[src/rtl/bus_xfer_if.sv]
// Request and register-bus signal bundle between the decoder side and bus_xfer_ctrl.
// The master modport is the requester and bus model; the slave modport is the sequencer.
interface bus_xfer_if #(
    parameter int NUM_REGS = 8,
    parameter int DATA_W   = 8,
    parameter int ID_W     = 3
);
    logic                req_valid;
    logic                req_ready;
    logic [ID_W-1:0]     req_src;
    logic [ID_W-1:0]     req_dst;
    logic                req_bus_b;
    logic                req_imm_en;
    logic [DATA_W-1:0]   req_imm;
    logic [DATA_W-1:0]   bus_a_in;
    logic [DATA_W-1:0]   bus_b_in;
    logic [NUM_REGS-1:0] out_a_en;
    logic [NUM_REGS-1:0] out_b_en;
    logic [NUM_REGS-1:0] write_en;
    logic [DATA_W-1:0]   data_out;
    logic                done;
    logic                err;

    modport master (
        output req_valid, req_src, req_dst, req_bus_b, req_imm_en, req_imm,
        output bus_a_in, bus_b_in,
        input  req_ready, out_a_en, out_b_en, write_en, data_out, done, err
    );

    modport slave (
        input  req_valid, req_src, req_dst, req_bus_b, req_imm_en, req_imm,
        input  bus_a_in, bus_b_in,
        output req_ready, out_a_en, out_b_en, write_en, data_out, done, err
    );
endinterface

[src/rtl/bus_xfer_ctrl.sv]
// Sequencer for the shared register buses: drives a source onto bus A/B, captures the
// bus value, then writes it (or an immediate) into the destination register.
module bus_xfer_ctrl #(
    parameter int NUM_REGS = 8,
    parameter int DATA_W   = 8,
    parameter int ID_W     = 3
) (
    input  logic       clock,
    input  logic       reset_n,
    bus_xfer_if.slave  bus
);
    localparam logic [2:0] ST_IDLE  = 3'd0;
    localparam logic [2:0] ST_DRIVE = 3'd1;
    localparam logic [2:0] ST_LATCH = 3'd2;
    localparam logic [2:0] ST_WRITE = 3'd3;
    localparam logic [2:0] ST_FIN   = 3'd4;

    localparam logic [ID_W:0]       REG_LIMIT = (ID_W + 1)'(NUM_REGS);
    localparam logic [NUM_REGS-1:0] ONE_HOT0  = NUM_REGS'(1);

    logic [2:0]          state_r;
    logic [2:0]          state_nx_s;
    logic [ID_W-1:0]     src_r;
    logic [ID_W-1:0]     dst_r;
    logic                bus_b_r;
    logic                err_r;
    logic [DATA_W-1:0]   hold_r;
    logic                ready_s;
    logic                accept_s;
    logic                err_req_s;
    logic [NUM_REGS-1:0] oe_a_s;
    logic [NUM_REGS-1:0] oe_b_s;
    logic [NUM_REGS-1:0] we_s;

    // ready is gated by reset_n so nothing is offered while reset is held
    assign ready_s   = reset_n && ((state_r == ST_IDLE) || (state_r == ST_FIN));
    assign accept_s  = bus.req_valid && ready_s;
    assign err_req_s = (({1'b0, bus.req_src} >= REG_LIMIT) && !bus.req_imm_en)
                     || ({1'b0, bus.req_dst} >= REG_LIMIT)
                     || ((bus.req_src == bus.req_dst) && !bus.req_imm_en);

    // Next-state selection; FIN re-enters a new transfer directly when one is accepted
    always_comb begin
        state_nx_s = state_r;
        case (state_r)
            ST_IDLE, ST_FIN: begin
                if (accept_s) begin
                    if (err_req_s) begin
                        state_nx_s = ST_FIN;
                    end else if (bus.req_imm_en) begin
                        state_nx_s = ST_WRITE;
                    end else begin
                        state_nx_s = ST_DRIVE;
                    end
                end else begin
                    state_nx_s = ST_IDLE;
                end
            end
            ST_DRIVE: state_nx_s = ST_LATCH;
            ST_LATCH: state_nx_s = ST_WRITE;
            ST_WRITE: state_nx_s = ST_FIN;
            default:  state_nx_s = ST_IDLE;
        endcase
    end

    // State, latched request fields and hold register
    always_ff @(posedge clock or negedge reset_n) begin
        if (!reset_n) begin
            state_r <= ST_IDLE;
            src_r   <= '0;
            dst_r   <= '0;
            bus_b_r <= 1'b0;
            err_r   <= 1'b0;
            hold_r  <= '0;
        end else begin
            state_r <= state_nx_s;
            if (accept_s) begin
                src_r   <= bus.req_src;
                dst_r   <= bus.req_dst;
                bus_b_r <= bus.req_bus_b;
                err_r   <= err_req_s;
                if (bus.req_imm_en && !err_req_s) begin
                    hold_r <= bus.req_imm;
                end else begin
                    hold_r <= hold_r;
                end
            end else if (state_r == ST_LATCH) begin
                hold_r <= bus_b_r ? bus.bus_b_in : bus.bus_a_in;
            end else begin
                hold_r <= hold_r;
            end
        end
    end

    // Enables come only from registers, so an async reset clears them at once
    always_comb begin
        oe_a_s = '0;
        oe_b_s = '0;
        we_s   = '0;
        if ((state_r == ST_DRIVE) || (state_r == ST_LATCH)) begin
            if (bus_b_r) begin
                oe_b_s = ONE_HOT0 << src_r;
            end else begin
                oe_a_s = ONE_HOT0 << src_r;
            end
        end else if (state_r == ST_WRITE) begin
            we_s = ONE_HOT0 << dst_r;
        end else begin
            we_s = '0;
        end
    end

    // hold_r only changes on edges entering WRITE, so data_out keeps the last written value
    assign bus.req_ready = ready_s;
    assign bus.out_a_en  = oe_a_s;
    assign bus.out_b_en  = oe_b_s;
    assign bus.write_en  = we_s;
    assign bus.data_out  = hold_r;
    assign bus.done      = (state_r == ST_FIN);
    assign bus.err       = (state_r == ST_FIN) && err_r;
endmodule
[src/flat_wrapper.sv]
// flat-port wrapper written by rule: the top's interface ports become plain ports
module bus_xfer_ctrl_flat 
#(
    parameter int NUM_REGS = 8,
    parameter int DATA_W   = 8,
    parameter int ID_W     = 3
)
  (clock, reset_n, bus_req_valid, bus_req_src, bus_req_dst, bus_req_bus_b, bus_req_imm_en, bus_req_imm, bus_bus_a_in, bus_bus_b_in, bus_req_ready, bus_out_a_en, bus_out_b_en, bus_write_en, bus_data_out, bus_done, bus_err);
  bus_xfer_if #(.NUM_REGS(NUM_REGS), .DATA_W(DATA_W), .ID_W(ID_W)) bus_i ();
  input  logic clock;
  input  logic reset_n;
  input wire logic [$bits(bus_i.req_valid)-1:0] bus_req_valid;
  input wire logic [$bits(bus_i.req_src)-1:0] bus_req_src;
  input wire logic [$bits(bus_i.req_dst)-1:0] bus_req_dst;
  input wire logic [$bits(bus_i.req_bus_b)-1:0] bus_req_bus_b;
  input wire logic [$bits(bus_i.req_imm_en)-1:0] bus_req_imm_en;
  input wire logic [$bits(bus_i.req_imm)-1:0] bus_req_imm;
  input wire logic [$bits(bus_i.bus_a_in)-1:0] bus_bus_a_in;
  input wire logic [$bits(bus_i.bus_b_in)-1:0] bus_bus_b_in;
  output wire logic [$bits(bus_i.req_ready)-1:0] bus_req_ready;
  output wire logic [$bits(bus_i.out_a_en)-1:0] bus_out_a_en;
  output wire logic [$bits(bus_i.out_b_en)-1:0] bus_out_b_en;
  output wire logic [$bits(bus_i.write_en)-1:0] bus_write_en;
  output wire logic [$bits(bus_i.data_out)-1:0] bus_data_out;
  output wire logic [$bits(bus_i.done)-1:0] bus_done;
  output wire logic [$bits(bus_i.err)-1:0] bus_err;
  assign bus_i.req_valid = bus_req_valid;
  assign bus_i.req_src = bus_req_src;
  assign bus_i.req_dst = bus_req_dst;
  assign bus_i.req_bus_b = bus_req_bus_b;
  assign bus_i.req_imm_en = bus_req_imm_en;
  assign bus_i.req_imm = bus_req_imm;
  assign bus_i.bus_a_in = bus_bus_a_in;
  assign bus_i.bus_b_in = bus_bus_b_in;
  assign bus_req_ready = bus_i.req_ready;
  assign bus_out_a_en = bus_i.out_a_en;
  assign bus_out_b_en = bus_i.out_b_en;
  assign bus_write_en = bus_i.write_en;
  assign bus_data_out = bus_i.data_out;
  assign bus_done = bus_i.done;
  assign bus_err = bus_i.err;
  bus_xfer_ctrl #(.NUM_REGS(NUM_REGS), .DATA_W(DATA_W), .ID_W(ID_W)) u_core (.clock(clock), .reset_n(reset_n), .bus(bus_i));
endmodule
[config.mk]
export PLATFORM = ihp-sg13g2
export DESIGN_NAME = bus_xfer_ctrl_flat
export DESIGN_NICKNAME = d
export VERILOG_FILES = /design/src/rtl/bus_xfer_if.sv /design/src/rtl/bus_xfer_ctrl.sv /design/src/flat_wrapper.sv
export SDC_FILE = /design/constraint.sdc
export NUM_CORES = 1
export LEC_CHECK = 0
export ABC_AREA = 0
export BUFFER_PORTS_ARGS = -buffer_cell sg13g2_buf_2
export CORE_UTILIZATION = 25
export CTS_CLUSTER_SIZE = 8
export DETAILED_ROUTE_END_ITERATION = 7
export GPL_ROUTABILITY_DRIVEN = 0
export PLACE_DENSITY = 0.51
export SLEW_MARGIN = 20
export SYNTH_ARGS = -nofsm -noshare
export SYNTH_HDL_FRONTEND = slang
export SYNTH_SLANG_ARGS = --single-unit
[constraint.sdc]
create_clock -name clock -period 2.4 [get_ports clock]
set_input_delay 0.48 -clock clock [delete_from_list [all_inputs] [get_ports clock]]
set_output_delay 0.48 -clock clock [all_outputs]
set_load 0.05 [all_outputs]
**Word-level counts from Yosys, hierarchy flattened**

Index checks and enable logic that the tools add are counted.

- Equal/unequal tests: 6
- Shifts and indexed selects: 2
- Muxes and demuxes: 14
- Reductions and logical operators: 13

Operators by type and width:

| kind | count |
|---|---|
| $mux 8 | 10 |
| $shl 1x3->8 const A | 2 |
| $pmux 3 s4 | 1 |
| $eq 3x2->1 const B | 2 |
| $mux 3 | 2 |
| $logic_and 1x1->1 | 5 |
| $eq 3x1->1 const B | 1 |
| $eq 3x3->1 | 1 |
| $eq 3x3->1 const B | 1 |
| $logic_not 3->1 | 1 |
| $logic_not 1->1 | 2 |
| $logic_or 1x1->1 | 2 |
| $mux 2 | 1 |
| $ne 2x2->1 const B | 1 |
| $reduce_and 2->1 | 1 |
| $reduce_bool 2->1 | 1 |
| $reduce_or 2->1 | 1 |

- Flip-flop bits (word level): 19
- Word-level logic and storage cells: 41

**Longest topological paths before layout**

Gate-level depths: netlist of run 1.

- Word-level depth: 6
- Depth in mapped cells: 6

**Least setup slack after synthesis of run 1**

No wires, ideal clock.

- Kind: register to output
- Start point: register u_core.state_r[1]
- End point: output port bus_out_b_en[0]
- Arrival: 1.199 ns
- Data required time: 1.920 ns
- Path slack: 0.721 ns
- Stages on the path, launching flop included: 5
- Path buffers: 0
- Cell sequence: dfrbpq_1 xnor2_1 nor2_2 nand2_2 nor4_1

- Word-level cells in the longest chain between the ends: 3
- Elaborated cells between the ends (all ways): 4
- Those cells by class: 2 x eq/ne; 1 x mux; 1 x reduce/logical

Ends and longest elaborated chain:

| what | line | source |
|---|---|---|
| from (decl) | bus_xfer_ctrl.sv:21 | `logic [2:0] state_r;` |
| from (signal assigned) | bus_xfer_ctrl.sv:76 | `state_r <= state_nx_s;` |
| $eq 3x1->1 or $eq 3x2->1 (tied branches) | bus_xfer_ctrl.sv:100 | `if ((state_r == ST_DRIVE) \|\| (state_r == ST_LATCH)) begin` |
| $logic_or 1x1->1 * | bus_xfer_ctrl.sv:100 |  |
| $mux 8 * | bus_xfer_ctrl.sv:100 |  |
| to (decl) | flat_wrapper.sv:22 | `output wire logic [$bits(bus_i.out_b_en)-1:0] bus_out_b_en;` |

Mark *: on every way between the ends. The rest lies on a longest branch, timed or not.

**Final worst setup path of run 1**

- Start point: register u_core.state_r[1]
- End point: output port bus_write_en[6]

- Word-level cells in the longest chain between the ends: 3
- Elaborated cells between the ends (all ways): 6
- Those cells by class: 3 x eq/ne; 2 x mux; 1 x reduce/logical

Ends and longest elaborated chain:

| what | line | source |
|---|---|---|
| $eq 3x2->1 (tied with other cells) | bus_xfer_ctrl.sv:106 | `end else if (state_r == ST_WRITE) begin` |
| $mux 8 or $logic_or 1x1->1 (tied branches) | bus_xfer_ctrl.sv:106, bus_xfer_ctrl.sv:100 |  |
| $mux 8 * | bus_xfer_ctrl.sv:100 |  |
| to (decl) | flat_wrapper.sv:23 | `output wire logic [$bits(bus_i.write_en)-1:0] bus_write_en;` |

Marks and branches as above.

==> results.tsv, run 1 <==
stage	metric	value	unit
power	power.density	594	nW/um^2
setup_path	crit_path_max_incr_delay	0.25	ns
synth	synth_area_leaders	dfrbpq_1 (44%), mux2_1 (27%), nor3_1 (6.8%), nor4_1 (3.6%), nand2_1 (2.0%)	
setup_path	critPathLaunchType	flop	
timing	fin_tns_setup	0	ns
timing	relSlewSlack	90.4	%
synth	yosys.area.top_type	dfrbpq_1	
die	die_h	127	um
final_layout	nets	228	
global_routing	grt_pass1_wl	7.37	mm
hold_path	min-delay-path-class	flop to flop	
timing	drv_slew	0	
synth	synthMostInstantiatedCell	mux2_1	
synth	synth.distinct_cells	22	
hold_path	hold_depth	2	
timing	tightest_slew	0.240	ns
die	io_pins	70	
setup_path	critical_path_class	flop to output port	
cts	cts_tree	built	
routing	metal4WireLength	7	um
timing	fmax	0.617	GHz
cts	clk_latency	0.18	ns
routing	metal3_length	2.28	mm
setup_path	critPathMaxFanout	6	
synth	ys.flop_type	dfrbpq_1	
routing	drcViolationCount	0	
synth	synthTopCellsByCount	mux2_1 (32), dfrbpq_1 (19), nor3_1 (16)	
global_routing	grt_overflow	0	
setup_path	worstPathRequired	1.92	ns
cts	clockBufferDepth	2	
timing	fin_crit	1.62	ns
final_layout	fill_cells	557	
setup_path	worstSetupEndpointType	output port	
final_layout	syn_to_final_growth	32.6	%
final_layout	antenna_cells	0	
routing	drt-total-wl	5.09	mm
timing	skew	0.00173	ns
die	die_w	127	um
cts	clk_pin_slew	0.04	ns
routing	wl_per_cell	26.5	um
setup_path	arrival	1.14	ns
die	core	8320	sq um
routing	drt_pass1_iterations	4	
global_routing	grt_max_degree	9	
global_routing	grt_usage	4.21	%
timing	drv_fanout	0	
place	portBuffers	69	
setup_path	ff2ff_path_depth	5	
die	initial_core_util	25.6	%
power	p_leak	358	nW
routing	vias	1062	
cts	root_buffer	buf_4	
final_layout	post-route-util	33.9	%
synth	synth-seq-cells	19	
synth	synth_area	2130	sq um
global_routing	grt_pass1_vias	1098	
job	drv_cap	0	
final_layout	drive_gt1_share	41.1	%
routing	drt-initial-drc-count	56	
global_routing	antenna_found_initial	0	
cts	hold_buffers	0	
timing	hold_viol	0	
synth	syn_avg_cell_area	18.5	sq um
synth	synth_top_area_share	43.8	%
timing	timing.final.crit_share	67.5	%
timing	setup_viol	0	
synth	syn_inst	115	
setup_path	worst-path-buf-inv	2	
synth	synth_warnings	1	
routing	via_per_inst	5.53	
cts	h-tree-depth	2	
status	status	completed	
setup_path	cp_num_cells	5	
die	tapCellCount	0	
cts	numCtsBuffers	5	
setup_path	slowest_stage	nand3b_1	
synth	seq_area_frac_synth	43.8	%
setup_path	cp_top_family	simple AND/OR/NAND/NOR gates	
routing	ant_nets	0	
cts	clock_sinks	19	
synth	synthesis.nets	150	
timing	rsz0062_at_grt	no	
die	core.rowCount	24	
setup_path	path_cells	nand3b_1, inv_1, nand2_1, nor3_1, buf_2	
power	peakVddDrop	0.00258	V
place	dp_hpwl	4.26	mm
routing	wl_metal2	2.81	mm
cts	ctsResizeCount	0	
cts	post-cts-setup-buffers	0	
die	dieArea	16200	sq um
-- power by group --
part,total [W],internal (W),switching [W]
clock network,0.000146,0.0000777,0.0000684
registers,0.000744,0.000645,0.0000993
logic,0.000785,0.000325,0.000460
-- cells in the final DEF (no fill, tap or decap) --
master    count
buf_1         6
buf_4         5
buf_2        69
and2_1        3
a21o_1        1
xor2_1        3
inv_1         8
nand2_2       1
dfrbpq_1     19
nand3_1       2
nor2_2        3
o21ai_1       2
nand2_1       6
xnor2_1       1
nor2_1        3
nand2b_1      2
nand2b_2      1
nor3_1       16
mux2_1       32
nand3b_1      2
nor4_1        7
-- area by class of cell --
type	count	area, sq um	share of cell area (%)
clock buffers	5	72.6	2.57
clock inverters	1	5.44	0.193
inverters	7	38.1	1.35
multi-input cells	85	1100	39.1
flip-flops and latches	19	931	33.0
repair buffers	75	670	23.7
-- routing by layer --
layer | share of wire [%] | track usage (%)
Metal2 | 55 | 10.7
Metal3 | 45 | 6.62
Metal4 | 0.14 | 0
Metal5 | 0 | 0
-- flip-flops by register name, summed over array words and instances, names as in the netlist --
name                 cells
u_core.bus.data_out      8
u_core.bus_b_r           1
u_core.dst_r             3
u_core.err_r             1
u_core.src_r             3
u_core.state_r           3
-- final timing paths --
| path | startpoint | endpoint | slack [ns] |
|---|---|---|---|
| min in group asynchronous | reset_n | u_core.bus.data_out[4] | 0.52 |
| setup reg to reg | u_core.state_r[1] | u_core.bus.data_out[2] | 1.21 |
| hold reg to reg | u_core.err_r | u_core.err_r | 0.30 |
| max in group asynchronous | reset_n | u_core.bus.data_out[3] | 1.60 |
| setup / recovery | u_core.state_r[1] | bus_write_en[6] | 0.78 |
| hold / removal | u_core.err_r | u_core.err_r | 0.30 |
-- tightest hold or removal path, delay by kind of cell (launching register included) --
kind / cells / cell delay [ns]
DFF: 1 / 0.18
AOI/OAI and AO/OA: 1 / 0.05
buffers and inverters: 1 / 0.03
-- cells by family after synthesis --
logic type / synth area share, %
xor+xnor: 2.73
simple gates: 20.4
flops: 43.8
compound gates: 1.45
mux: 27.3
buf+inv: 4.35
-- stage by stage --
stage               worst slack (ns)  instance area [sq um]  total power, W  instances  hold WS, ns
floorplan                      0.721                   2130         0.00133        115        0.276
global placement               0.810                   2740         0.00154        186        0.297
detailed placement             0.751                   2740         0.00154        186        0.297
CTS                            0.766                   2820         0.00169        192        0.308
global route                   0.649                   2820         0.00177        192        0.325
finish                         0.780                   2820         0.00168        192        0.301
Note: power is estimated with default switching activity, not from simulation.
==> inputs of run 2 (changes only) <==
==> constraint.sdc (replaced) <==
create_clock -name clock -period 1.5 [get_ports clock]
set_input_delay 0.3 -clock clock [delete_from_list [all_inputs] [get_ports clock]]
set_output_delay 0.3 -clock clock [all_outputs]
set_load 0.05 [all_outputs]
==> run 2 against run 1 <==
Register-to-register slack got worse by 0.83 ns. Clock skew grew 0.0012 ns. Clock power is 60% higher. Final area increased by 1.1%. Worst hold slack is essentially flat. Sequential power increased by 60%. Largest cell class unchanged.
==> results.tsv, run 2 (synthesis gave the netlist of run 1 again) <==
stage	metric	value	unit	change
setup_path	worstPathRequired	1.20	ns	-0.72 ns
final_layout	final_common_cell	buf_2		
final_layout	drive_gt1_share	41.5	%	+0.39 points
final_layout	final_cell_mix	buf_2 (70), mux2_1 (32), dfrbpq_1 (19), nor3_1 (16), inv_1 (8)		
power	peakVddDrop	0.00698	V	+170%
routing	drcViolationCount	0		unchanged
place	portBuffers	69		unchanged
global_routing	grt_usage	4.24	%	+0.026 points
cts	numCtsBuffers	5		unchanged
cts	clockBufferDepth	2		unchanged
global_routing	grt_max_degree	9		unchanged
timing	worst_slack	0.0926	ns	-0.688 ns
cts	clock_sinks	19		unchanged
die	die_h	127	um	unchanged
power	p_leak	356	nW	-0.72%
die	core	8320	sq um	unchanged
setup_path	critPathLaunchType	flop		
power	sw_frac_of_total	37.6	%	+0.10 points
setup_path	critPathMaxFanout	8		+2
global_routing	antenna_found_initial	0		unchanged
die	tapCellCount	0		unchanged
final_layout	syn_to_final_growth	34.0	%	
setup_path	critical_path_class	flop to output port		
die	core.rowCount	24		unchanged
cts	clk_pin_slew	0.04	ns	about the same
routing	wl_per_cell	26.7	um	+0.78%
routing	wl_metal2	2.78	mm	-0.82%
routing	ant_nets	0		unchanged
timing	drv_slew	0		unchanged
final_layout	final_cell_area	2850	sq um	+1.1%
die	initial_core_util	25.6	%	unchanged
power	seqPwrFrac	44.1	%	-0.3 points
cts	root_buffer	buf_4		
timing	relSlewSlack	89.7	%	-0.76 points
final_layout	fill_cells	555		-0.36%
die	die_w	127	um	unchanged
setup_path	arrival	1.11	ns	-0.03 ns
job	drv_cap	0		unchanged
final_layout	antenna_cells	0		unchanged
timing	timing.final.crit_share	93.8	%	
place	dp_hpwl	4.34	mm	+2.0%
timing	fmax	0.711	GHz	
place	dp_slack	0.269	ns	-0.482 ns
timing	rsz0062_at_grt	yes		
power	power.density	949	nW/um^2	+60%
routing	drt_pass1_iterations	4		unchanged
routing	drt-total-wl	5.21	mm	+2.4%
timing	tightest_slew	0.259	ns	+0.0190 ns
global_routing	grt_overflow	0		unchanged
power	internal_power	0.00169	W	+61%
final_layout	nets	231		+1.3%
place	dpl_cell_area	2750	sq um	+0.33%
hold_path	min-delay-path-class	flop to flop		
routing	vias	1061		-0.094%
setup_path	worstSetupEndpointType	output port		
cts	hold_buffers	0		unchanged
timing	hold_viol	0		unchanged
routing	metal4WireLength	36	um	+410%
final_layout	post-route-util	34.3	%	+0.37 points
timing	setup_viol	0		unchanged
power	total_power	0.00271	W	+61%
routing	drt-initial-drc-count	53		-5.4%
timing	fin_tns_setup	0	ns	unchanged
routing	via_per_inst	5.44		-1.6%
timing	drv_fanout	0		unchanged
final_layout	largest_reg_flops	8		unchanged
power	power_frac_comb	47.3	%	+0.4 points
global_routing	grt_pass1_vias	1077		-1.9%
global_routing	grt_pass1_wl	7.36	mm	-0.19%
die	dieArea	16200	sq um	unchanged
die	io_pins	70		unchanged
cts	clk_latency	0.18	ns	about the same
routing	metal3_length	2.39	mm	+5.0%
timing	skew	0.00289	ns	+0.00116 ns
cts	cts_tree	built		
status	status	completed		
power	p_switching	0.00102	W	+62%
power	p_clk_share	8.6	%	about the same
timing	fin_crit	1.41	ns	
cts	h-tree-depth	2		unchanged
==> run 2: cell types whose count changed in the layout (fill, tap and decap cells not counted), sizes merged <==
cell  previous run  this run
buf             80        83
==> run 2: timing repair <==
item / 4_1_cts / 5_1_grt
gates resized for setup: 0 / 0
setup buffers: 0 / 2
setup endpoints to repair: 0 / 6
==> run 2: path summary, 6_finish.rpt <==
| path | startpoint | end | slack, ns | depth (start not counted) |
|---|---|---|---|---|
| max | u_core.state_r[1] | bus_out_b_en[0] | 0.09 | 5 |
| min in group asynchronous | reset_n | u_core.bus.data_out[2] | 0.50 | 2 |
| max reg2reg | u_core.state_r[1] | u_core.bus.data_out[1] | 0.38 | 5 |
| min reg2reg | u_core.err_r | u_core.err_r | 0.30 | 2 |
| max in group asynchronous | reset_n | u_core.err_r | 0.77 | 3 |
| min | u_core.err_r | u_core.err_r | 0.30 | 2 |
==> run 2: final cells by class <==
cell class              count  area (sq um)  area share [%]
multi-input cells          85          1100            38.7
flip-flops and latches     19           931            32.7
clock inverters             1          5.44           0.191
clock buffers               5          72.6            2.55
repair buffers             78           700            24.6
inverters                   7          38.1            1.34
==> run 2: power by group through the flow <==
| stage | sequential [W] | combinational, W | clock (W) |
|---|---|---|---|
| after floorplan | 0.00133 | 0.000804 | 0 |
| after global placement | 0.00120 | 0.00128 | 0 |
| after detailed placement | 0.00120 | 0.00127 | 0 |
| after CTS | 0.00120 | 0.00128 | 0.000242 |
| after global routing | 0.00122 | 0.00137 | 0.000263 |
| final | 0.00119 | 0.00128 | 0.000234 |
==> run 2: critical path: stages (launching register included) <==
cell	delay, ns
dfrbpq_1	0.23
xnor2_1	0.13
nor2_2	0.12
nand2_2	0.13
nor4_1	0.13
buf_2	0.19
==> run 2: per-layer routing <==
layer   GRT usage, %  vias to the layer above  share of wire, %
Metal1             -                      586                 -
Metal2          10.4                      468                53
Metal3          6.96                        7                46
Metal4             0                        0              0.69
Metal5             0                        -                 0
==> run 2: metrics by stage <==
stage,hold slack [ns],std cells
global route,0.306,195
floorplan,0.276,115
detailed placement,0.293,187
global placement,0.294,187
CTS,0.303,193
finish,0.302,195
==> inputs of run 3 (changes only) <==
--- a/config.mk
+++ b/config.mk
@@ -7,11 +7,11 @@
 export LEC_CHECK = 0
 export ABC_AREA = 0
 export BUFFER_PORTS_ARGS = -buffer_cell sg13g2_buf_2
-export CORE_UTILIZATION = 25
+export CORE_UTILIZATION = 47
 export CTS_CLUSTER_SIZE = 8
 export DETAILED_ROUTE_END_ITERATION = 7
 export GPL_ROUTABILITY_DRIVEN = 0
-export PLACE_DENSITY = 0.51
+export PLACE_DENSITY = 0.85
 export SLEW_MARGIN = 20
 export SYNTH_ARGS = -nofsm -noshare
 export SYNTH_HDL_FRONTEND = slang
==> run 3 against run 2 <==
Critical path depth rose by 1. Setup slack worse by 0.010 ns. Global-route usage grew 2.8 points. Via count is 7.2% higher. First-iteration DRC count down 11%. Count of clock-buffer cells in the layout unchanged.
==> results.tsv, run 3 (synthesis gave the netlist of run 1 again) <==
stage	metric	value	unit	change
die	die_h	102	um	-20%
place	portBuffers	69		unchanged
routing	wl_per_cell	26.9	um	+0.48%
power	p_leak	105	nW	-71%
setup_path	critPathMaxFanout	7		-1
routing	metal4WireLength	23	um	-36%
setup_path	critical_path_class	flop to output port		
routing	vias	1137		+7.2%
cts	numCtsBuffers	5		unchanged
die	die_w	102	um	-20%
routing	drt-initial-drc-count	47		-11%
routing	metal3_length	2.50	mm	+4.5%
power	power.density	939	nW/um^2	-1.1%
setup_path	worstSetupEndpointType	output port		
cts	clock_sinks	19		unchanged
cts	hold_buffers	0		unchanged
global_routing	grt_usage	7.05	%	+2.8 points
routing	drt-total-wl	5.40	mm	+3.6%
die	initial_core_util	49.6	%	+24 points
timing	hold_viol	0		unchanged
die	tapCellCount	0		unchanged
timing	skew	0.00658	ns	+0.00368 ns
final_layout	syn_to_final_growth	37.7	%	
timing	timing.final.crit_share	94.5	%	+0.70 points
final_layout	nets	237		+2.6%
global_routing	grt_pass1_wl	8.05	mm	+9.4%
timing	fin_crit	1.42	ns	+0.0105 ns
final_layout	post-route-util	68.3	%	+34 points
timing	drv_slew	0		unchanged
global_routing	grt_overflow	0		unchanged
timing	setup_viol	0		unchanged
hold_path	min-delay-path-class	input port to flop		
cts	clockBufferDepth	2		unchanged
global_routing	grt_pass1_vias	1228		+14%
timing	tightest_slew	0.236	ns	-0.0230 ns
final_layout	final_cell_mix	buf_2 (70), mux2_1 (32), dfrbpq_1 (17), nor3_1 (14), buf_1 (14)		
cts	cts_tree	built		
setup_path	worst-path-buf-inv	2		+1
routing	ant_nets	0		unchanged
routing	via_per_inst	5.66		+4.0%
power	total_power	0.00275	W	+1.6%
cts	h-tree-depth	2		unchanged
routing	highest_layer	Metal4		
die	core	4290	sq um	-48%
timing	drv_fanout	0		unchanged
cts	root_buffer	buf_2		
cts	clk_pin_slew	0.06	ns	+0.02 ns
setup_path	arrival	1.12	ns	about the same
setup_path	worstPathRequired	1.20	ns	about the same
routing	drcViolationCount	0		unchanged
final_layout	drive_gt1_share	42.8	%	+1.2 points
status	status	completed		
setup_path	path_cells	xnor2_1, nor2_2, nand2_2, buf_4, nor3_1, buf_2		
global_routing	antenna_found_initial	0		unchanged
final_layout	final_common_cell	buf_2		
job	drv_cap	0		unchanged
power	peakVddDrop	0.00585	V	-16%
setup_path	slowest_stage	dfrbpq_2		
setup_path	critPathLaunchType	flop		
routing	wl_metal2	2.87	mm	+3.3%
setup_path	crit_path_max_incr_delay	0.22	ns	about the same
routing	drt_pass1_iterations	4		unchanged
die	dieArea	10500	sq um	-35%
timing	fmax	0.705	GHz	-0.74%
setup_path	cp_top_family	simple AND/OR/NAND/NOR gates		
global_routing	grt_max_degree	9		unchanged
die	io_pins	70		unchanged
timing	relSlewSlack	90.6	%	+0.92 points
final_layout	largest_reg_flops	8		unchanged
die	core.rowCount	17		-29%
place	dp_hpwl	4.40	mm	+1.4%
final_layout	antenna_cells	0		unchanged
cts	clk_latency	0.20	ns	+0.02 ns
-- run 3: what timing repair did --
action                                 4_1_cts  5_1_grt
setup endpoints to repair                    0       17
endpoints found under the hold margin        0        0
setup buffers                                0        6
resized for setup                            0       11
-- run 3: worst reg2reg max path, delay by kind of cell, from the launching register on --
family                 cells  stage delay (ns)
muxes                      3             0.43
buffers and inverters      2             0.34
DFF                        1             0.23
-- run 3: path summary, 6_finish.rpt --
| check | start | to | cells after the start | slack, ns |
|---|---|---|---|---|
| setup / recovery | u_core.state_r[1] | bus_out_b_en[4] | 6 | 0.08 |
| hold reg to reg | u_core.err_r | u_core.err_r | 2 | 0.31 |
| min in group asynchronous | reset_n | u_core.err_r | 2 | 0.48 |
| hold / removal | bus_req_src[0] | u_core.src_r[0] | 2 | 0.30 |
| max in group asynchronous | reset_n | u_core.src_r[1] | 3 | 0.72 |
| setup reg to reg | u_core.bus_b_r | u_core.bus.data_out[6] | 5 | 0.39 |
-- run 3: stage by stage --
| stage | TNS [ns] | cell area (sq um) | hold slack (ns) | instances | setup slack [ns] |
|---|---|---|---|---|---|
| after floorplan | 0 | 2130 | 0.276 | 115 | 0.00113 |
| after global placement | 0 | 2760 | 0.294 | 189 | 0.333 |
| after detailed placement | 0 | 2760 | 0.293 | 189 | 0.258 |
| after CTS | 0 | 2810 | 0.295 | 195 | 0.0203 |
| after global routing | -0.0348 | 2930 | 0.274 | 201 | -0.0155 |
| final | 0 | 2930 | 0.301 | 201 | 0.0821 |
-- run 3: area by class of cell --
class | count | area, sq um
clock buffer | 5 | 45.4
clock inverter | 1 | 5.44
fill | 222 | 1360
inverter | 7 | 38.1
multi-input combinational | 85 | 1130
sequential | 19 | 934
timing repair buffer | 84 | 773
-- run 3: power breakdown --
part           switching, W  internal [W]
Sequential         0.000166       0.00103
Combinational      0.000793      0.000576
Clock              0.000113     0.0000684
-- run 3: metal layers --
metal | up-vias | global-route usage [%]
Metal1 | 597 | -
Metal2 | 532 | 17.3
Metal3 | 8 | 11.6
Metal4 | 0 | 0
Metal5 | - | 0
